`config.mk`:
```
export PLATFORM = asap7
export DESIGN_NAME = mul_seq_ctrl
export DESIGN_NICKNAME = d
export VERILOG_FILES = /design/src/rtl/mul_pkg.sv /design/src/rtl/mul_seq_ctrl_core.sv /design/src/rtl/mul_seq_ctrl.sv
export SDC_FILE = /design/constraint.sdc
export NUM_CORES = 1
export LEC_CHECK = 0
export ABC_AREA = 1
export ABC_CLOCK_PERIOD_IN_PS = 320
export BUFFER_PORTS_ARGS = -buffer_cell BUFx4_ASAP7_75t_R
export CORE_MARGIN = 2.5
export CORE_UTILIZATION = 60
export CORNER = BC
export CTS_BUF_LIST = BUFx16f_ASAP7_75t_R
export DETAILED_ROUTE_END_ITERATION = 16
export GPL_ROUTABILITY_DRIVEN = 1
export PLACE_DENSITY = 0.85
export REMOVE_ABC_BUFFERS = 1
export SETUP_SLACK_MARGIN = 40.0
export SYNTH_ARGS = -nofsm -noshare
export SYNTH_HDL_FRONTEND = slang
export SYNTH_SLANG_ARGS = --single-unit
```
`constraint.sdc`:
```
# times in ps, capacitances in fF
create_clock -name clk -period 320 [get_ports clk]
set_clock_uncertainty 15 [all_clocks]
set_input_delay 16 -clock clk [delete_from_list [all_inputs] [get_ports clk]]
set_output_delay 16 -clock clk [all_outputs]
set_load 5 [all_outputs]
```
`src/rtl/mul_pkg.sv`:
```
// Shared types and encodings for the iterative M-extension multiplier.
// Imported by the sequencing controller.
package mul_pkg;

    typedef enum logic [2:0] {
        IDLE,
        LOAD,
        RUN,
        FIXUP,
        DONE
    } mul_state_t;

    localparam logic [2:0] F3_MUL    = 3'b000;
    localparam logic [2:0] F3_MULH   = 3'b001;
    localparam logic [2:0] F3_MULHSU = 3'b010;
    localparam logic [2:0] F3_MULHU  = 3'b011;

    localparam logic [6:0] OPC_OP    = 7'b0110011;
    localparam logic [6:0] F7_MULDIV = 7'b0000001;

endpackage

```
`src/rtl/mul_seq_ctrl_core.sv`:
```
// Unsigned shift-add multiplier datapath.
// Retires BITS_PER_CYC multiplier bits per step into a 2*XLEN accumulator.
module mul_iter_core #(
    parameter int XLEN         = 32,
    parameter int BITS_PER_CYC = 1
) (
    input  logic              clk,
    input  logic              rst,
    input  logic              load,
    input  logic              step,
    input  logic [XLEN-1:0]   mcand,
    input  logic [XLEN-1:0]   mplier,
    output logic [2*XLEN-1:0] product
);

    localparam int B = BITS_PER_CYC;

    logic [XLEN-1:0]   mcand_q;
    logic [2*XLEN-1:0] acc_q;
    logic [XLEN+B-1:0] partial;
    logic [XLEN+B-1:0] sum;

    // Low half starts as the multiplier and is consumed from the bottom
    always_comb begin
        partial = {{B{1'b0}}, mcand_q} * {{XLEN{1'b0}}, acc_q[B-1:0]};
        sum     = {{B{1'b0}}, acc_q[2*XLEN-1:XLEN]} + partial;
    end

    always_ff @(posedge clk or negedge rst) begin
        if (!rst) begin
            mcand_q <= '0;
            acc_q   <= '0;
        end else if (load) begin
            mcand_q <= mcand;
            acc_q   <= {{XLEN{1'b0}}, mplier};
        end else if (step) begin
            acc_q   <= {sum, acc_q[XLEN-1:B]};
        end
    end

    assign product = acc_q;

endmodule

```
`src/rtl/mul_seq_ctrl.sv`:
```
// Sequencing controller for the iterative MUL/MULH/MULHSU/MULHU unit.
// Stalls the core, runs the shift-add core, fixes sign, emits one write-back beat.
module mul_seq_ctrl
    import mul_pkg::*;
#(
    parameter int XLEN         = 32,
    parameter int BITS_PER_CYC = 1
) (
    input  logic            clk,
    input  logic            rst,
    input  logic            mul_req,
    input  logic [2:0]      mul_funct3,
    input  logic [XLEN-1:0] mul_rs1,
    input  logic [XLEN-1:0] mul_rs2,
    output logic            mul_stall,
    output logic            mul_wb_en,
    output logic [XLEN-1:0] mul_result,
    output logic            mul_busy,
    output logic            mul_illegal,
    output logic [XLEN-1:0] mul_debug
);

    localparam int RUN_CYC = XLEN / BITS_PER_CYC;
    localparam int CW      = (RUN_CYC > 1) ? $clog2(RUN_CYC) : 1;
    localparam logic [CW-1:0] CNT_INIT = CW'(RUN_CYC - 1);

    mul_state_t        state_q, state_d;
    logic [1:0]        f3_q;
    logic [XLEN-1:0]   rs1_q, rs2_q;
    logic              neg_q;
    logic [CW-1:0]     cnt_q;
    logic [XLEN-1:0]   result_q;

    logic              legal_req;
    logic              sgn_a, sgn_b;
    logic              neg_a, neg_b;
    logic [XLEN-1:0]   mag_a, mag_b;
    logic [2*XLEN-1:0] prod;
    logic [2*XLEN-1:0] fixed;
    logic [XLEN-1:0]   half;

    assign legal_req = mul_req & ~mul_funct3[2];

    always_comb begin
        sgn_a = ({1'b0, f3_q} == F3_MULH) || ({1'b0, f3_q} == F3_MULHSU);
        sgn_b = ({1'b0, f3_q} == F3_MULH);
        neg_a = sgn_a & rs1_q[XLEN-1];
        neg_b = sgn_b & rs2_q[XLEN-1];
        mag_a = neg_a ? -rs1_q : rs1_q;
        mag_b = neg_b ? -rs2_q : rs2_q;
    end

    mul_iter_core #(
        .XLEN         (XLEN),
        .BITS_PER_CYC (BITS_PER_CYC)
    ) u_core (
        .clk     (clk),
        .rst     (rst),
        .load    (state_q == LOAD),
        .step    (state_q == RUN),
        .mcand   (mag_a),
        .mplier  (mag_b),
        .product (prod)
    );

    always_comb begin
        fixed = neg_q ? -prod : prod;
        half  = ({1'b0, f3_q} == F3_MUL) ? fixed[XLEN-1:0]
                                         : fixed[2*XLEN-1:XLEN];
    end

    always_ff @(posedge clk or negedge rst) begin
        if (!rst) begin
            state_q  <= IDLE;
            f3_q     <= '0;
            rs1_q    <= '0;
            rs2_q    <= '0;
            neg_q    <= 1'b0;
            cnt_q    <= '0;
            result_q <= '0;
        end else begin
            state_q <= state_d;
            if (state_q == IDLE && legal_req) begin
                f3_q  <= mul_funct3[1:0];
                rs1_q <= mul_rs1;
                rs2_q <= mul_rs2;
            end
            if (state_q == LOAD) begin
                neg_q <= neg_a ^ neg_b;
                cnt_q <= CNT_INIT;
            end
            if (state_q == RUN && cnt_q != '0)
                cnt_q <= cnt_q - CW'(1);
            // Result is registered so it is stable through DONE and after
            if (state_q == FIXUP)
                result_q <= half;
        end
    end

    always_comb begin
        state_d     = state_q;
        mul_stall   = 1'b0;
        mul_wb_en   = 1'b0;
        mul_illegal = 1'b0;
        unique case (state_q)
            IDLE: begin
                mul_illegal = rst & mul_req & mul_funct3[2];
                if (legal_req && rst) begin
                    mul_stall = 1'b1;
                    state_d   = LOAD;
                end
            end
            LOAD: begin
                mul_stall = 1'b1;
                state_d   = RUN;
            end
            RUN: begin
                mul_stall = 1'b1;
                if (cnt_q == '0)
                    state_d = FIXUP;
            end
            FIXUP: begin
                mul_stall = 1'b1;
                state_d   = DONE;
            end
            DONE: begin
                mul_wb_en = 1'b1;
                state_d   = IDLE;
            end
            default: state_d = IDLE;
        endcase
    end

    assign mul_busy   = (state_q != IDLE);
    assign mul_result = result_q;
    assign mul_debug  = prod[XLEN-1:0];

endmodule

```
`asap7_excerpts/config.mk`:
```
# From asap7/config.mk (excerpt)
# The design's config.mk overrides what is set with ?=.
export DONT_USE_CELLS          = *x1p*_ASAP7* *xp*_ASAP7*
export DONT_USE_CELLS          += SDF* ICG*
export PLACE_DENSITY ?= 0.60
export MIN_ROUTING_LAYER       ?= M2
export MIN_CLK_ROUTING_LAYER   ?= M4
export MAX_ROUTING_LAYER       ?= M7
```
`asap7_excerpts/tech.lef`:
```
# From asap7/lef/asap7_tech_1x_201209.lef (excerpt)
LAYER M1
  TYPE ROUTING ;
  DIRECTION VERTICAL ;
  PITCH 0.036 ;
  WIDTH 0.018 ;
END M1
LAYER M2
  TYPE ROUTING ;
  DIRECTION HORIZONTAL ;
  WIDTH 0.018 ;
  PITCH 0.045 0.036 ;
END M2
LAYER M3
  TYPE ROUTING ;
  DIRECTION VERTICAL ;
  PITCH 0.036 ;
  WIDTH 0.018 ;
END M3
LAYER M4
  TYPE ROUTING ;
  DIRECTION HORIZONTAL ;
  PITCH 0.048 ;
  WIDTH 0.024 ;
END M4
LAYER M5
  TYPE ROUTING ;
  DIRECTION VERTICAL ;
  PITCH 0.048 ;
  WIDTH 0.024 ;
END M5
LAYER M6
  TYPE ROUTING ;
  DIRECTION HORIZONTAL ;
  PITCH 0.064 ;
  WIDTH 0.032 ;
END M6
LAYER M7
  TYPE ROUTING ;
  DIRECTION VERTICAL ;
  PITCH 0.064 ;
  WIDTH 0.032 ;
  TYPE ROUTING ;
  DIRECTION VERTICAL ;
END M7
# From asap7/lef/asap7sc7p5t_28_R_1x_220121a.lef (excerpt)
SITE asap7sc7p5t
  CLASS CORE ;
  SIZE 0.054 BY 0.270 ;
END asap7sc7p5t
```
`asap7_excerpts/setRC.tcl`:
```
# From asap7/setRC.tcl (excerpt)
# kohm/um and fF/um, for estimates until the routed wires are extracted.
set_layer_rc -layer M2 -resistance 4.62311E-02 -capacitance 1.84542E-01
set_layer_rc -layer M3 -resistance 3.63251E-02 -capacitance 1.53955E-01
set_layer_rc -layer M4 -resistance 2.03083E-02 -capacitance 1.89434E-01
set_layer_rc -layer M5 -resistance 1.93005E-02 -capacitance 1.71593E-01
set_layer_rc -layer M6 -resistance 1.18619E-02 -capacitance 1.76146E-01
set_layer_rc -layer M7 -resistance 1.25311E-02 -capacitance 1.47030E-01
set_wire_rc -signal -resistance 3.23151E-02 -capacitance 1.73323E-01
set_wire_rc -clock -resistance 5.13971E-02 -capacitance 1.44549E-01
```
`asap7_excerpts/cells.lib`:
```
/* An excerpt, not the whole library; the values are those that the flow read. Cells: for some kinds
   of gate, the type with the most total area after synthesis (run 1). It also covers part of the
   worst setup path after synthesis (run 1). Some of that path's arcs have their delay table, in
   full. The other tables are samples, cut to their first index points. All files have the units and
   conditions of the first. Everything else is left out. */
/* asap7/lib/NLDM/asap7sc7p5t_INVBUF_RVT_FF_nldm_220122.lib.gz */
library (asap7sc7p5t_INVBUF_RVT_FF_nldm_211120) {
  delay_model : table_lookup;
  capacitive_load_unit (1,ff);
  leakage_power_unit : "1pW";
  time_unit : "1ps";
  voltage_unit : "1V";
  nom_temperature : 0;
  nom_voltage : 0.77;
  operating_conditions (PVT_0P77V_0C) {
    process : 1;
    temperature : 0;
    voltage : 0.77;
  }
  lu_table_template (delay_template_7x7_x1) {
    variable_1 : input_net_transition;
    variable_2 : total_output_net_capacitance;
  }
  cell (BUFx6f_ASAP7_75t_R) {
    area : 0.1458;
    pin (Y) {
      direction : output;
      function : "A";
      timing () {
        related_pin : "A";
        timing_sense : positive_unate;
        timing_type : combinational;
        cell_rise (delay_template_7x7_x1) {
          index_1 ("5, 10, 20, 40, 80, 160, 320");
          index_2 ("2.88, 5.76, 11.52, 23.04, 46.08, 92.16, 184.32");
          values ( \
            "11.1796, 12.8783, 15.8158, 21.211, 31.6714, 52.4367, 93.878", \
            "12.7552, 14.4453, 17.3573, 22.7503, 33.1754, 54.0266, 95.4381", \
            "15.2904, 17.0001, 19.9247, 25.3504, 35.7968, 56.5456, 97.9057", \
            "18.7636, 20.5212, 23.5191, 28.9429, 39.4394, 60.216, 101.649", \
            "23.2679, 25.1298, 28.2278, 33.6601, 44.03, 64.9119, 106.453", \
            "28.7549, 30.8306, 34.1025, 39.6278, 50.11, 70.8639, 112.367", \
            "34.8474, 37.2272, 40.9109, 46.8083, 57.3144, 77.7961, 119.399" \
          );
        }
      }
    }
    pin (A) {
      direction : input;
      capacitance : 1.33316;
      rise_capacitance : 1.33316;
      fall_capacitance : 1.32962;
    }
  }
}
/* asap7/lib/NLDM/asap7sc7p5t_OA_RVT_FF_nldm_211120.lib.gz */
library (asap7sc7p5t_OA_RVT_FF_nldm_211120) {
  cell (OAI21x1_ASAP7_75t_R) {
    area : 0.11664;
    leakage_power () {
      value : 91.5746;
    }
    pin (Y) {
      direction : output;
      function : "(!A1 * !A2) + (!B)";
    }
    pin (A1) {
      direction : input;
      capacitance : 1.23921;
      rise_capacitance : 1.23921;
      fall_capacitance : 1.22492;
    }
    pin (A2) {
      direction : input;
      capacitance : 1.07892;
      rise_capacitance : 1.07761;
      fall_capacitance : 1.07892;
    }
    pin (B) {
      direction : input;
      capacitance : 1.37889;
      rise_capacitance : 1.37827;
      fall_capacitance : 1.37889;
    }
  }
}
/* asap7/lib/NLDM/asap7sc7p5t_SIMPLE_RVT_FF_nldm_211120.lib.gz */
library (asap7sc7p5t_SIMPLE_RVT_FF_nldm_250407) {
  lu_table_template (delay_template_7x7) {
    variable_1 : input_net_transition;
    variable_2 : total_output_net_capacitance;
  }
  cell (NAND2x1_ASAP7_75t_R) {
    area : 0.08748;
    cell_leakage_power : 73.0228;
    leakage_power () {
      value : 73.0228;
    }
    pin (Y) {
      direction : output;
      function : "(!A) + (!B)";
      timing () {
        related_pin : "B";
        timing_sense : negative_unate;
        timing_type : combinational;
        cell_fall (delay_template_7x7) {
          index_1 ("5, 10, 20, 40, 80, 160, 320");
          index_2 ("0.72, 1.44, 2.88, 5.76, 11.52, 23.04, 46.08");
          values ( \
            "5.07962, 6.60964, 9.56679, 15.401, 26.994, 50.1675, 96.4414", \
            "6.2146, 8.04685, 11.0664, 16.9149, 28.5445, 51.6913, 98.0291", \
            "7.52647, 9.95867, 13.8238, 19.9753, 31.6101, 54.7895, 101.113", \
            "9.01385, 12.2779, 17.3905, 25.3686, 37.7962, 60.9974, 107.375", \
            "10.4924, 14.7092, 21.5665, 32.2384, 48.427, 73.4517, 119.847", \
            "11.2839, 16.9624, 26.0131, 40.2937, 61.8858, 94.5008, 144.766", \
            "10.0819, 17.6799, 29.8127, 48.5209, 77.6413, 121.129, 186.739" \
          );
        }
      }
    }
    pin (A) {
      direction : input;
      capacitance : 1.07898;
      rise_capacitance : 1.07898;
      fall_capacitance : 1.04531;
    }
    pin (B) {
      direction : input;
      capacitance : 1.08055;
      rise_capacitance : 1.07894;
      fall_capacitance : 1.08055;
    }
  }
  cell (NOR2x1_ASAP7_75t_R) {
    area : 0.08748;
    cell_leakage_power : 45.8729;
    leakage_power () {
      value : 45.8729;
    }
    pin (Y) {
      direction : output;
      function : "(!A * !B)";
    }
    pin (A) {
      direction : input;
      capacitance : 1.08944;
      rise_capacitance : 1.05275;
      fall_capacitance : 1.08944;
    }
    pin (B) {
      direction : input;
      capacitance : 1.10419;
      rise_capacitance : 1.10419;
      fall_capacitance : 1.10223;
    }
  }
  cell (OR3x1_ASAP7_75t_R) {
    area : 0.08748;
    pin (Y) {
      direction : output;
      function : "(A) + (B) + (C)";
      timing () {
        related_pin : "A";
        timing_sense : positive_unate;
        timing_type : combinational;
        cell_rise (delay_template_7x7) {
          index_1 ("5, 10, 20, 40, 80, 160, 320");
          index_2 ("0.72, 1.44, 2.88, 5.76, 11.52, 23.04, 46.08");
          values ( \
            "9.98553, 12.0661, 15.9658, 23.5648, 38.6653, 68.8077, 129.076", \
            "11.3922, 13.4754, 17.3826, 24.9915, 40.098, 70.2436, 130.524", \
            "13.3136, 15.4268, 19.3875, 27.0134, 42.1374, 72.2847, 132.55", \
            "15.6893, 17.8332, 21.7898, 29.4486, 44.6152, 74.7701, 135.051", \
            "18.452, 20.6763, 24.6344, 32.2774, 47.4724, 77.722, 137.987", \
            "21.1642, 23.5864, 27.6587, 35.3261, 50.4209, 80.6939, 141.098", \
            "22.3065, 25.1399, 29.5836, 37.3324, 52.5463, 82.8177, 143.189" \
          );
        }
      }
    }
    pin (A) {
      direction : input;
      capacitance : 0.653695;
      rise_capacitance : 0.653695;
      fall_capacitance : 0.652467;
    }
    pin (B) {
      direction : input;
      capacitance : 0.613187;
      rise_capacitance : 0.60146;
      fall_capacitance : 0.613187;
    }
    pin (C) {
      direction : input;
      capacitance : 0.646268;
      rise_capacitance : 0.633163;
      fall_capacitance : 0.646268;
    }
  }
}
/* asap7/lib/NLDM/asap7sc7p5t_SEQ_RVT_FF_nldm_220123.lib */
library (asap7sc7p5t_SEQ_RVT_FF_nldm_220123) {
  power_lut_template (passive_power_template_7x1) {
    variable_1 : input_transition_time;
  }
  cell (DFFASRHQNx1_ASAP7_75t_R) {
    area : 0.37908;
    leakage_power () {
      value : 190.671;
    }
    pin (QN) {
      direction : output;
      function : "IQN";
    }
    pin (CLK) {
      direction : input;
      capacitance : 0.503152;
      rise_capacitance : 0.503152;
      fall_capacitance : 0.502958;
      internal_power () {
        when : "(!D * !RESETN * !SETN * !QN)";
        rise_power (passive_power_template_7x1) {
          index_1 ("5, 10");
          values ( \
            "0.3345, 0.32966" \
          );
        }
      }
    }
    pin (D) {
      direction : input;
      capacitance : 0.623429;
      rise_capacitance : 0.623429;
      fall_capacitance : 0.620511;
    }
    pin (RESETN) {
      direction : input;
      capacitance : 0.802909;
      rise_capacitance : 0.802909;
      fall_capacitance : 0.800303;
    }
    pin (SETN) {
      direction : input;
      capacitance : 1.16446;
      rise_capacitance : 1.16211;
      fall_capacitance : 1.16446;
    }
    ff (IQN,IQNN) {
      clear : "!SETN";
      clocked_on : "CLK";
      next_state : "!D";
      preset : "!RESETN";
    }
  }
}
```
# Use of the excerpt's cells after synthesis (run 1)
# lib_cell count area_um2
set synth_cell_usage {}
lappend synth_cell_usage {DFFASRHQNx1 203 76.953}
lappend synth_cell_usage {NAND2x1 261 22.832}
lappend synth_cell_usage {NOR2x1 209 18.283}
lappend synth_cell_usage {OAI21x1 137 15.980}
lappend synth_cell_usage {OR3x1 19 1.662}
lappend synth_cell_usage {BUFx6f 5 0.729}
lappend synth_cell_usage {{types not in the excerpt (35)} 1277 117.938}
lappend synth_cell_usage {{all cells} 2111 254.377}

# Cell delays on the worst setup path before layout (run 1)
# Ideal clock, no wire load.
dict set report synth_launch {
  path_type {register to register}
  launch_clock_arrival_ps 0.0
}
# lib_cell pins edges input_slew_ps fanout load_cap_fF cell_delay_ps
set synth_arcs {}
lappend synth_arcs {DFFASRHQNx1 {CLK to QN} {rise to rise} 0.0 1 1.33 38.4}
lappend synth_arcs {BUFx6f {A to Y} {rise to rise} 17.7 7 10.38 18.8}
lappend synth_arcs {BUFx12f {A to Y} {rise to rise} 14.0 10 17.83 17.9}
lappend synth_arcs {BUFx12f {A to Y} {rise to rise} 14.2 10 7.88 15.0}
lappend synth_arcs {OR3x1 {A to Y} {rise to rise} 8.4 3 2.84 16.8}
lappend synth_arcs {INVx1 {A to Y} {rise to fall} 19.4 1 2.24 12.3}
lappend synth_arcs {FAx1 {B to CON} {fall to rise} 15.4 3 3.11 30.5}
lappend synth_arcs {NOR3x1 {B to Y} {rise to fall} 52.0 4 4.24 29.7}
lappend synth_arcs {OAI21x1 {A1 to Y} {fall to rise} 35.0 2 2.30 20.0}
lappend synth_arcs {NAND2x1 {B to Y} {rise to fall} 25.2 4 3.41 16.0}
lappend synth_arcs {NAND2x1 {B to Y} {fall to rise} 21.7 1 1.22 12.3}
lappend synth_arcs {AOI21x1 {A1 to Y} {rise to fall} 13.8 3 2.72 13.0}
lappend synth_arcs {AND2x2 {A to Y} {fall to fall} 17.9 1 1.22 18.8}
lappend synth_arcs {OAI21x1 {A1 to Y} {fall to rise} 6.9 1 0.62 7.9}
dict set report synth_capture {
  arrival_ps 267.4
  required_ps 289.9
  path_slack_ps 22.5
}

==> flow_results.org, run 1 <==
** Status
- The run finished with clean final reports.

** Synthesis
- Share of the synthesized area in the top cell type :: 30.3%
- Area of the mapped netlist :: 254 um2
- Portion of the post-synthesis area used by sequential elements :: 30.3%
- A synthesized cell averages 0.121 um2.
- Most common flop cell mapped by yosys :: DFFASRHQNx1_ASAP7_75t_R
- After synthesis the netlist holds a flip-flop and latch count of 203.
- Synthesis produced a netlist whose cell count is 2,111.
- The synthesized netlist contains 41 unique library cells.
- After synthesis, the cell types taking the most area are DFFASRHQNx1_ASAP7_75t_R 30%, NAND2x1_ASAP7_75t_R 9.0%, NOR2x1_ASAP7_75t_R 7.2%.
- Async set-or-reset flop fraction in the synthesized netlist :: 100%
- Yosys top cell by area :: DFFASRHQNx1_ASAP7_75t_R
- Synth Warn # :: 1

** Timing
- The number of max-slew violations in the final report came to 0.
- Transition time at the pin with the least slew margin :: 195 ps
- The smallest clock period supported by the final layout is computed as 289 ps.
- After routing, the total negative slack on setup checks comes to 0 ps.
- Final worst-path cycle share :: 90.2%
- RSZ-0062 raised after global routing :: yes
- Max Clock Freq :: 3470 MHz
- Number of failing setup endpoints in the final timing report :: 0
- Final hold viol count :: 0
- Once routing completed, OpenROAD measured the worst setup slack at 31.4 ps.
- Measured against its own limit, the worst slew margin works out to 39.0%.

** Final layout
- Total area of sequential cells :: 77.0 um2
- For this run, the number of standard cells in the final layout without fillers is 2,839.
- The filler cells instantiated in the layout total 1,928.
- Multi-input logic area :: 157 um2
- After the last flow step, the layout net total stands at 2,755.
- Layout cell share with drive strength beyond 1 :: 34.0%
- Summing all non-filler instances in the final layout gives an area of 307 um2.
- Fin util :: 73.8%
- The number of antenna diodes in the final layout is 0.
- Relative to the synthesized area, the layout overhead comes to 20.5%.

** Critical path
- Element type at the critical path start :: flip-flop
- Peak fanout along the critical path :: 4
- R2r endpoint :: u_core.product[59]
- Source of the worst register-to-register timing path :: u_core.product[0]
- The setup path with the least slack is of type flip-flop to flip-flop.
- STA classifies the critical path endpoint as a flip-flop.
- Required time at the worst-slack endpoint :: 344 ps
- Depth of the worst register-to-register path :: 14
- In this run the register-to-register setup slack is 31 ps.
- Data on the critical path arrives at its endpoint at 312 ps.

** Drt
- First-pass iteration count of the detailed router :: 4
- Once detail routing completed, the nets flagged for antenna violations numbered 0.
- For this block, the initial DRC count from the detailed router was 532.
- For this run, design rule violations remaining after detail routing come to 0.
- Wire length per cell after detailed routing :: 2.35 um
- Using the TritonRoute via totals, the vias-per-cell ratio works out to 7.41.
- Final wirelength :: 6.68 mm
- Routed vias :: 21,000

** Placement
- Routability-driven placement finished with a final weighted congestion of 0.620.
- Buffers placed on the I/O ports in this run total 137.
- Dpl cells :: 2,520
- Detailed placement ended at an HPWL of 4.99 mm.
- Cell Area, Placed :: 276 um2
- Worst setup slack after placement :: 17.7 ps

** Clock tree
- Clock root cell :: BUFx16f_ASAP7_75t_R
- Clk Latency, worst-skew pair :: 56 ps
- CTS built an H-tree with a depth of 1.
- Clock-pin slew on the worst setup and hold paths :: 13 ps
- TritonCTS built the clock tree.
- Total CTS buffers :: 13
- The longest clock path from root to sink contains 3 buffers.
- Sink Count :: 203

** Global routing
- Via count of the first global-routing pass :: 19,000
- First-pass GRT wire length :: 10.2 mm
- Tot GR Track Use :: 12.0%
- Summed over all layers, the global routing overflow is 0.
- Maximum number of pins on one net before global-route repair :: 66

** Job
- Across the run, the number of max-cap violations was 0.

** Floorplanning
- Placement Rows :: 75
- Once the floorplan was initialized, standard cells occupied 61.2% of the core.
- Die Span X :: 25.6 um
- Chip Height :: 25.6 um
- Placeable core area :: 416 um2
- Die area :: 655 um2
- Top-level port count :: 138

** Pwr
- Pwr per Cell Area :: 30,600 mW/mm2
- IR drop worst, VDD :: 10.1 mV
- Leakage :: 177 nW

** Min path
- The min-delay analysis places its worst path in the category input port to asynchronous set/reset pin.
sequential cells by signal, indices dropped and copies added (netlist names):
name            cells
u_core.product     64
mul_result         32
rs1_q              32
rs2_q              32
f3_q                2
neg_q               1
u_core.mcand_q     32
state_q             3
cnt_q               5
worst max path at each step:
stage,start,end,slack [ps]
final,u_core.product[0],u_core.product[59],31
after global routing,u_core.product[0],u_core.product[56],27
after CTS,u_core.product[0],u_core.product[60],37
after detailed placement,u_core.product[0],u_core.product[60],18
after global placement,u_core.product[0],u_core.product[60],22
after floorplan,state_q[0],u_core.product[31],-322
cell usage in the layout, fill, tap and decap left out, types with 4 or more instances in the layout:
master / count
AND2x2_ASAP7_75t_R: 78
NOR3x1_ASAP7_75t_R: 14
OA21x2_ASAP7_75t_R: 129
AOI21x1_ASAP7_75t_R: 128
XOR2x2_ASAP7_75t_R: 59
BUFx2_ASAP7_75t_R: 240
INVx1_ASAP7_75t_R: 266
AND3x2_ASAP7_75t_R: 4
OR4x1_ASAP7_75t_R: 9
NOR2x2_ASAP7_75t_R: 39
OR5x1_ASAP7_75t_R: 5
INVx2_ASAP7_75t_R: 25
AO21x1_ASAP7_75t_R: 158
AOI22x1_ASAP7_75t_R: 11
TIEHIx1_ASAP7_75t_R: 203
BUFx16f_ASAP7_75t_R: 13
XNOR2x2_ASAP7_75t_R: 14
DFFASRHQNx1_ASAP7_75t_R: 203
BUFx3_ASAP7_75t_R: 92
BUFx6f_ASAP7_75t_R: 15
BUFx4_ASAP7_75t_R: 137
OAI22x1_ASAP7_75t_R: 23
NAND3x1_ASAP7_75t_R: 23
NAND2x1_ASAP7_75t_R: 248
INVx3_ASAP7_75t_R: 4
NOR2x1_ASAP7_75t_R: 194
OAI21x1_ASAP7_75t_R: 137
AND4x1_ASAP7_75t_R: 17
AO32x1_ASAP7_75t_R: 13
AND3x1_ASAP7_75t_R: 102
NAND2x2_ASAP7_75t_R: 38
OR3x1_ASAP7_75t_R: 18
OR2x2_ASAP7_75t_R: 9
metal layers:
metal / track usage [%] / share of wire [%] / routed length (um)
M7: 0 / 0 / 0
M6: 0 / 0 / 0
M5: 1.92 / 2.7 / 178
M4: 3.87 / 16 / 1040
M3: 25.3 / 51 / 3380
M2: 26.9 / 31 / 2090
worst max-delay path, cell delays in order (launching register included):
cell	delay, ps
DFFASRHQNx1_ASAP7_75t_R	50
BUFx3_ASAP7_75t_R	19
BUFx6f_ASAP7_75t_R	14
BUFx3_ASAP7_75t_R	15
NOR2x2_ASAP7_75t_R	8
XOR2x2_ASAP7_75t_R	32
INVx2_ASAP7_75t_R	10
NAND2x2_ASAP7_75t_R	12
NOR2x1_ASAP7_75t_R	14
OAI21x1_ASAP7_75t_R	12
AOI21x1_ASAP7_75t_R	20
INVx1_ASAP7_75t_R	13
OAI21x1_ASAP7_75t_R	10
AND2x2_ASAP7_75t_R	18
OAI21x1_ASAP7_75t_R	9
area by class of cell:
| type | count | area share, % |
|---|---|---|
| Clock buffer | 13 | 1.36 |
| Tie cell | 203 | 2.90 |
| Inverter | 289 | 4.25 |
| Sequential cell | 203 | 25.1 |
| Clock inverter | 7 | 0.147 |
| Tap cell | 150 | 1.43 |
| Multi-Input combinational cell | 1489 | 51.1 |
| Timing Repair Buffer | 485 | 13.7 |
through the flow:
step	total power [mW]	hold slack, ps
floorplan	7.22	-15.9
global placement	8.03	13.9
detailed placement	8.12	13.7
CTS	9.16	0.178
global route	9.66	5.38
finish	9.39	4.35
cell usage after synthesis, types with 2 or more instances:
library cell             instances
INVx1_ASAP7_75t_R              276
NAND2x1_ASAP7_75t_R            261
NOR2x1_ASAP7_75t_R             209
DFFASRHQNx1_ASAP7_75t_R        203
AO21x1_ASAP7_75t_R             159
OAI21x1_ASAP7_75t_R            137
OA21x2_ASAP7_75t_R             129
AOI21x1_ASAP7_75t_R            128
BUFx2_ASAP7_75t_R              118
AND3x1_ASAP7_75t_R             109
AND2x2_ASAP7_75t_R              78
XOR2x2_ASAP7_75t_R              59
NAND2x2_ASAP7_75t_R             25
NAND3x1_ASAP7_75t_R             25
NOR2x2_ASAP7_75t_R              24
OAI22x1_ASAP7_75t_R             23
OR3x1_ASAP7_75t_R               19
AND4x1_ASAP7_75t_R              17
NOR3x1_ASAP7_75t_R              14
XNOR2x2_ASAP7_75t_R             14
AO32x1_ASAP7_75t_R              13
INVx2_ASAP7_75t_R               12
AOI22x1_ASAP7_75t_R             11
OR2x2_ASAP7_75t_R               10
OR4x1_ASAP7_75t_R                9
BUFx6f_ASAP7_75t_R               5
OR5x1_ASAP7_75t_R                5
BUFx3_ASAP7_75t_R                3
AO21x2_ASAP7_75t_R               2
BUFx12f_ASAP7_75t_R              2
OR3x2_ASAP7_75t_R                2
logic make-up (layout without fill, tap and decap cells):
kind of cell | count (synthesis) | in the layout | synth area share [%]
adder cells (fa/ha/maj) | 2 | 2 | 0.132
AND/OR/NAND/NOR | 808 | 808 | 30.3
AO/OA/AOI/OAI | 605 | 605 | 25.6
XOR/XNOR | 74 | 74 | 4.67
other | 1 | 203 | 0.0172
flip-flops | 203 | 203 | 30.3
buffers and inverters | 418 | 794 | 9.07
power by group:
group	total, mW	switching (mW)	internal, mW
Combinational	6.42	3.60	2.83
Clock	0.733	0.352	0.381
Sequential	2.24	0.620	1.62
Total	9.39	4.57	4.82
timing repair:
| action | CTS | global route |
|---|---|---|
| hold buffers | 239 | 1 |
| pin swaps | 37 | 31 |
| endpoints found under the setup margin | 23 | 39 |
| resized for setup | 37 | 26 |
| setup buffers | 26 | 30 |
| cloned | 2 | 1 |
| hold endpoints to repair | 115 | 2 |
Power figures use the tool's default switching activity.
==> inputs of run 2 (changes only) <==
--- a/config.mk
+++ b/config.mk
@@ -5,7 +5,6 @@
 export SDC_FILE = /design/constraint.sdc
 export NUM_CORES = 1
 export LEC_CHECK = 0
-export ABC_AREA = 1
 export ABC_CLOCK_PERIOD_IN_PS = 320
 export BUFFER_PORTS_ARGS = -buffer_cell BUFx4_ASAP7_75t_R
 export CORE_MARGIN = 2.5
==> run 2 against run 1 <==
Worst hold slack worse by 3.8 ps. Power is 5.6% lower. Clock power is 0.5% higher. Register-to-register slack worse by 30 ps.
==> flow_results.org, run 2 <==
** Timing
- Final slew viol count :: 0
- Headroom to the max-slew limit came out at 35.9%.
- Setup slack after layout :: 1.09 ps
- Final critical-path required period :: 319 ps
- Setup repair after global routing could not meet its margin everywhere.
- Total negative setup slack :: 0 ps
- For the pin with the worst max-slew slack, the measured transition is 205 ps.
- Setup violations remaining at the end of the flow were counted as 0.
- Hold timing on the final database bottoms out at a slack of 0.509 ps.
- The count of final hold-check violations was 0.
- Max Clock Freq :: 3140 MHz
- Final worst-path cycle share :: 99.7%

** Clock tree
- In this run the number of H-tree levels came out at 1.
- Clk Latency, worst-skew pair :: 56 ps
- TritonCTS built the clock tree.
- In this run, CTS created clock tree buffers numbering 13.
- Buffer levels on the longest clock path :: 3
- Sink Count :: 203
- After clock tree synthesis, the clock-pin slew on the worst setup and hold paths is 14 ps.
- The cell sitting at the root of the clock tree is a BUFx16f_ASAP7_75t_R.

** Placement
- Routability-driven placement finished with a final weighted congestion of 0.606.
- Worst setup slack after placement :: 6.36 ps
- Cell Area, Placed :: 254 um2
- Detailed placement ended at an HPWL of 4.11 mm.
- Once placement completed, the tool counted placed cells totaling 2,146.
- The count of buffers added on input and output ports is 137.

** Pwr
- Combinational group share of total power :: 66.5%
- Pwr per Cell Area :: 30,700 mW/mm2
- Power dissipated by switching net loads :: 3.71 mW
- Switching share of power :: 41.9%
- Internal power :: 5.15 mW
- Per report_power, the sequential group accounts for 25.2% of the total.
- Leakage :: 169 nW
- The clock network accounts for 8.3% of the total power.
- Total design power :: 8.87 mW
- IR drop worst, VDD :: 9.94 mV

** Critical path
- Data arrival time of the critical path :: 342 ps
- Kind of capture point of the worst setup path :: flip-flop
- The critical path is of the flip-flop to flip-flop type.
- In this design, the stage delay of the slowest critical-path cell is 46 ps.
- Master of the slowest instance on the critical path :: DFFASRHQNx1_ASAP7_75t_R
- Data on the critical path is required at its endpoint by 343 ps.
- Depth of the critical timing path with buffers and inverters included :: 13
- On the critical path the largest part of the delay comes from compound AO/OA/AOI/OAI gates.
- STA classifies the critical path startpoint as a flip-flop.
- Peak fanout along the critical path :: 5
- The critical path contains buffers and inverters numbering 4 combined.
- Traced cell by cell, the critical path runs through OR3x1, INVx1, FAx1, AO21x1, OR3x1, AO211x2, NAND2x1, BUFx3, BUFx3, BUFx6f, AO21x1, XOR2x2, AO32x1.
- Depth of the worst register-to-register path :: 13

** Final layout
- Relative to the synthesized area, the layout overhead comes to 25.6%.
- Summing all non-filler instances in the final layout gives an area of 288 um2.
- Fin util :: 77.2%
- Counting the fill cells in the layout gives 1,697.
- Commonest cells after routing, fill and taps aside :: 279 x AO21x1_ASAP7_75t_R, 269 x BUFx2_ASAP7_75t_R, 203 x DFFASRHQNx1_ASAP7_75t_R, 203 x TIEHIx1_ASAP7_75t_R, 137 x BUFx4_ASAP7_75t_R
- The register with the most flip-flops in the layout has 64 of them.
- Final Instance Count excl. Fillers :: 2,496
- Number of antenna cells inserted :: 0
- Layout net count :: 2,420
- The library cell used most frequently in the layout, excluding fill and tap cells, is AO21x1_ASAP7_75t_R.
- Cells with a size suffix above 1 make up 43.6% of the layout.

** Synthesis
- For this run, the number of Yosys warnings is 1.
- The biggest area contributor in the post-synthesis netlist is DFFASRHQNx1_ASAP7_75t_R.
- Post-Synthesis Cells :: 1,728
- By area the synthesized netlist is led by DFFASRHQNx1_ASAP7_75t_R 34%, AO21x1_ASAP7_75t_R 11%, XNOR2x2_ASAP7_75t_R 6.6%.
- Counting flops and latches in the post-synthesis netlist gives 203.
- Unique masters post-synth :: 47
- The synthesized netlist occupies a cell area of 230 um2.
- For this run, the leading register cell type out of synthesis is DFFASRHQNx1_ASAP7_75t_R.
- The most common cell in the synthesized netlist is AO21x1_ASAP7_75t_R.
- Portion of the post-synthesis area used by sequential elements :: 33.5%
- For this run, asynchronously set or reset flops after synthesis account for 100%.
- In this run the biggest area consumer among cell types represents 33.5% of the synthesized area.
- Syn avg cell area :: 0.133 um2
- Most frequent cells after synthesis :: 282 x AO21x1_ASAP7_75t_R, 203 x DFFASRHQNx1_ASAP7_75t_R, 149 x BUFx2_ASAP7_75t_R

** Global routing
- Tot GR Track Use :: 11.2%
- Aggregate global routing overflow :: 0
- Maximum number of pins on one net before global-route repair :: 75
- The first global-routing pass estimated 9.08 mm of wire.
- Via count of the first global-routing pass :: 17,200

** Floorplanning
- For this configuration, the core starts out at a cell density of 61.5%.
- Placeable core area :: 374 um2
- Top-level port count :: 138
- Die area :: 603 um2
- The die is 24.6 um wide.
- The die is 24.6 um tall.
- Row generation in the floorplan step produced 71 rows.

** Drt
- In this run the remaining antenna-violating nets after routing total 0.
- Final wirelength :: 6.02 mm
- DRT iter0 DRCs :: 576
- After detailed routing, the average wire length per cell comes to 2.41 um.
- For this run, design rule violations remaining after detail routing come to 0.
- Avg Vias per Cell :: 7.78
- For this block, the via count after detailed routing is 19,400.
- First-pass iteration count of the detailed router :: 4

** Min path
- Worst Hold Class :: input port to asynchronous set/reset pin

** Job
- Across the run, the number of max-cap violations was 0.

** Status
- Result of the run :: finished, final reports clean
[run 2: cell types whose count changed after synthesis, moves of 31 or more]
cell / before / now
OA21x2_ASAP7_75t_R: 129 / 55
OA211x2_ASAP7_75t_R: 0 / 46
AND4x1_ASAP7_75t_R: 17 / 50
AOI21x1_ASAP7_75t_R: 128 / 32
XNOR2x2_ASAP7_75t_R: 14 / 95
AO21x1_ASAP7_75t_R: 159 / 282
BUFx2_ASAP7_75t_R: 118 / 149
NAND2x1_ASAP7_75t_R: 261 / 37
INVx1_ASAP7_75t_R: 276 / 114
NOR2x1_ASAP7_75t_R: 209 / 134
OAI21x1_ASAP7_75t_R: 137 / 43
[run 2: cell type report]
type / count / area [um2] / area share, %
clock buffer: 13 / 4.17 / 1.45
multi-input combinational: 1247 / 138 / 47.9
sequential: 203 / 77.0 / 26.7
clock inverter: 7 / 0.437 / 0.152
inverter: 114 / 5.02 / 1.74
tap: 142 / 4.14 / 1.44
timing repair buffer: 567 / 50.6 / 17.5
tie: 203 / 8.88 / 3.08
[run 2: power by group through the flow]
stage / Combinational [mW] / Clock, mW / Sequential (mW)
final: 5.90 / 0.737 / 2.23
after global routing: 6.06 / 0.760 / 2.26
after floorplan: 4.20 / 0 / 2.35
after CTS: 5.70 / 0.731 / 2.21
after detailed placement: 5.28 / 0 / 2.23
after global placement: 5.22 / 0 / 2.22
[run 2: worst paths after layout]
path                                   start                 end  slack [ps]
max in group asynchronous                rst  u_core.mcand_q[11]         200
min reg2reg                    mul_result[9]       mul_result[9]          25
min                                      rst      mul_result[30]         0.5
max reg2reg                u_core.product[0]  u_core.product[43]           1
max                        u_core.product[0]  u_core.product[43]           1
min in group clk                 mul_rs2[15]           rs2_q[15]           3
[run 2: what timing repair did]
action / 4_1_cts / 5_1_grt
hold endpoints to repair: 125 / 0
setup endpoints to repair: 54 / 68
pin swaps: 60 / 69
cloned: 5 / 2
gates resized for setup: 43 / 19
hold buffers: 269 / 0
setup buffers: 33 / 21
[run 2: layer usage]
layer	up-vias	GRT usage [%]	routed length [um]
M1	7044	-	-
M3	1742	24.0	3130
M4	177	1.88	797
M5	4	1.76	155
M2	10500	26.3	1940
M7	-	0	0
M6	0	0	1
[run 2: tightest hold or removal path, delay by kind of cell]
family	cells	cell delay, ps
buffers and inverters	5	76
[run 2: kinds of logic (layout without fill, tap and decap cells)]
group / Yosys count / in the layout / share of synthesized area, %
other: 1 / 203 / 0.0190
buffers and inverters: 278 / 701 / 7.64
AOI/OAI and AO/OA: 551 / 551 / 25.3
and+or+nand+nor: 529 / 530 / 22.0
xor gates and xnor gates: 154 / 154 / 10.8
adders and majority gates: 12 / 12 / 0.717
DFF: 203 / 203 / 33.5
==> inputs of run 3 (changes only) <==
--- a/config.mk
+++ b/config.mk
@@ -15,7 +15,6 @@
 export GPL_ROUTABILITY_DRIVEN = 1
 export PLACE_DENSITY = 0.85
 export REMOVE_ABC_BUFFERS = 1
-export SETUP_SLACK_MARGIN = 40.0
 export SYNTH_ARGS = -nofsm -noshare
 export SYNTH_HDL_FRONTEND = slang
 export SYNTH_SLANG_ARGS = --single-unit
==> run 3 against run 2 <==
Combinational power shrank 4.9%. Power is 3.3% lower. Critical path depth fell by 3. Via count is 3.2% lower. Utilization down 2.4 points. Die area is the same. Routed wire length fell by 5.2%. Fmax is 0.45% higher. Flip-flop and latch count did not move. Critical endpoint is now u_core.product[56].
==> flow_results.org, run 3 (synthesis gave the netlist of run 2 again) <==
** Status
- Result of the run :: finished, final reports clean

** Timing
- For the final routed database, the setup TNS stands at 0 ps.
- Derived from the worst setup path, the maximum achievable clock frequency is 3150 MHz.
- The count of final hold-check violations was 0.
- At the pin with the least slew margin, the transition time is 271 ps.
- Final critical-path required period :: 317 ps
- The worst path meets setup with 2.51 ps of slack.
- Slew Limit Headroom :: 15.4%
- Worst hold margin :: 0.371 ps
- Setup repair after global routing could not meet its margin everywhere.
- Setup violations remaining at the end of the flow were counted as 0.
- Final slew viol count :: 0
- Final worst-path cycle share :: 99.2%

** Clock tree
- Sink Count :: 203
- Total CTS buffers :: 13
- After clock tree synthesis, the clock-pin slew on the worst setup and hold paths is 13 ps.
- For the worst-skew pair, the clock arrives at the later sink with an insertion delay of 56 ps.
- In this run the clock root is driven by a BUFx16f_ASAP7_75t_R.
- Buffer levels on the longest clock path :: 3
- H-tree level count :: 1
- TritonCTS built the clock tree.

** Final layout
- The area growth from synthesis to layout is 21.6%.
- Number of antenna cells inserted :: 0
- The filler cells instantiated in the layout total 1,820.
- Final design area excluding fillers :: 279 um2
- Flip-flop count of the largest register after layout :: 64
- Leading cell type in the layout, fill and taps excluded :: AO21x1_ASAP7_75t_R
- Layout net count :: 2,369
- In the layout the commonest cells are 282 x AO21x1_ASAP7_75t_R, 269 x BUFx2_ASAP7_75t_R, 203 x DFFASRHQNx1_ASAP7_75t_R, 203 x TIEHIx1_ASAP7_75t_R, 137 x BUFx4_ASAP7_75t_R.
- Layout cell share with drive strength beyond 1 :: 41.2%
- Once layout is complete, the cells apart from fillers number 2,445.

** Floorplanning
- The die is 24.6 um tall.
- The die is 24.6 um wide.
- Die area :: 603 um2
- The initial utilization of the core area, before any placement, comes to 61.5%.
- Top-level port count :: 138
- Placement Rows :: 71
- The region available for standard cell placement spans 374 um2.

** Placement
- Prior to clock tree synthesis, the placed netlist has a worst setup slack of 6.36 ps.
- Once placement completed, the tool counted placed cells totaling 2,146.
- The wire-length estimate of the detail-placed layout is 4.11 mm.
- Routability congestion estimate :: 0.606
- Input and output buffers added on the ports amount to 137.
- Cell Area, Placed :: 254 um2

** Critical path
- The worst setup path is captured at a flip-flop.
- Along the worst path, the maximum fanout reaches 33.
- STA puts the critical path data required time at 342 ps.
- Path type of the worst setup path :: flip-flop to flip-flop
- Data arrival time of the critical path :: 339 ps
- STA classifies the critical path startpoint as a flip-flop.

** Drt
- Wire length per cell after detailed routing :: 2.34 um
- Avg Vias per Cell :: 7.69
- First-pass iteration count of the detailed router :: 4
- Routed vias :: 18,800
- Wires add up to 5.71 mm.
- Number of remaining DRC errors :: 0
- In this run the remaining antenna-violating nets after routing total 0.
- DRT iter0 DRCs :: 571

** Global routing
- Summed over all layers, the global routing overflow is 0.
- Entering global routing, the biggest net connects 75 pins.
- Global routing consumed, over all layers together, 10.8% of the routing resources.
- The number of global-route vias before repair came to 16,800.
- First-pass GRT wire length :: 8.83 mm

** Pwr
- Leakage :: 160 nW
- Pwr per Cell Area :: 30,700 mW/mm2
- IR analysis of the VDD net gives a maximum drop of 10.1 mV.

** Min path
- In this run the worst hold path is classified as input port to asynchronous set/reset pin.

** Job
- Across the run, the number of max-cap violations was 0.
[run 3: cell count changes in the layout (fill, tap and decap cells not counted), moves of 4 or more]
cell,change
AND5x1_ASAP7_75t_R,+5
BUFx3_ASAP7_75t_R,-35
AND2x4_ASAP7_75t_R,-4
AND5x2_ASAP7_75t_R,-5
AND3x1_ASAP7_75t_R,+6
AND3x4_ASAP7_75t_R,-7
BUFx12f_ASAP7_75t_R,-5
AND2x2_ASAP7_75t_R,+4
BUFx6f_ASAP7_75t_R,-9
[run 3: stage by stage]
| step | util (%) | total power, mW |
|---|---|---|
| floorplan | - | 6.55 |
| global placement | 67.9 | 7.44 |
| detailed placement | 67.9 | 7.51 |
| CTS | 74.4 | 8.47 |
| global route | 74.8 | 8.81 |
| finish | 74.8 | 8.58 |
[run 3: worst paths after layout]
check / startpoint / end / slack [ps] / cells past startpoint
worst min-delay path: rst / state_q[1] / 0.4 / 5
min in group clk: mul_rs2[15] / rs2_q[15] / 3 / 5
worst max register to register: u_core.product[0] / u_core.product[56] / 3 / 10
max in group asynchronous: rst / u_core.mcand_q[10] / 200 / 5
worst min register to register: mul_result[9] / mul_result[9] / 25 / 1
worst max-delay path: u_core.product[0] / u_core.product[56] / 3 / 10
[run 3: final cells by class]
type / instances / area [um2] / area share (%)
multi-input cells: 1246 / 135 / 48.5
flip-flops and latches: 203 / 77.0 / 27.5
repair buffers: 517 / 44.4 / 15.9
tie cells: 203 / 8.88 / 3.18
inverters: 114 / 4.99 / 1.78
clock buffers: 13 / 4.17 / 1.49
well taps: 142 / 4.14 / 1.48
clock inverters: 7 / 0.437 / 0.157
[run 3: repair_timing]
item                                    CTS  global route
setup buffers                             1             8
hold buffers                            269             0
gates resized for setup                   0             5
pin swaps                                 1            10
endpoints found under the setup margin    1             7
cloned                                    0             1
hold endpoints to repair                125             0
[run 3: where the power goes]
part	internal (mW)	switching (mW)	leakage, nW
Combinational	3.02	2.59	132
Clock	0.380	0.353	4.50
Sequential	1.59	0.643	23.4
[run 3: layer usage]
layer	part of all wire (%)	global-route usage [%]	wire, um	up-vias
M1	-	-	-	6943
M2	33	25.5	1900	10100
M3	51	23.0	2930	1584
M4	13	1.85	728	151
M5	2.8	1.94	158	2
M6	0	0	0	0
M7	0	0	0	-
[run 3: critical path: stages, from the launching register on]
cell	delay (ps)
DFFASRHQNx1_ASAP7_75t_R	46
BUFx6f_ASAP7_75t_R	22
BUFx6f_ASAP7_75t_R	24
OR3x1_ASAP7_75t_R	30
AND4x1_ASAP7_75t_R	17
OA31x2_ASAP7_75t_R	19
AO221x1_ASAP7_75t_R	25
AO21x1_ASAP7_75t_R	27
AOI21x1_ASAP7_75t_R	17
AND5x1_ASAP7_75t_R	31
OR5x1_ASAP7_75t_R	17
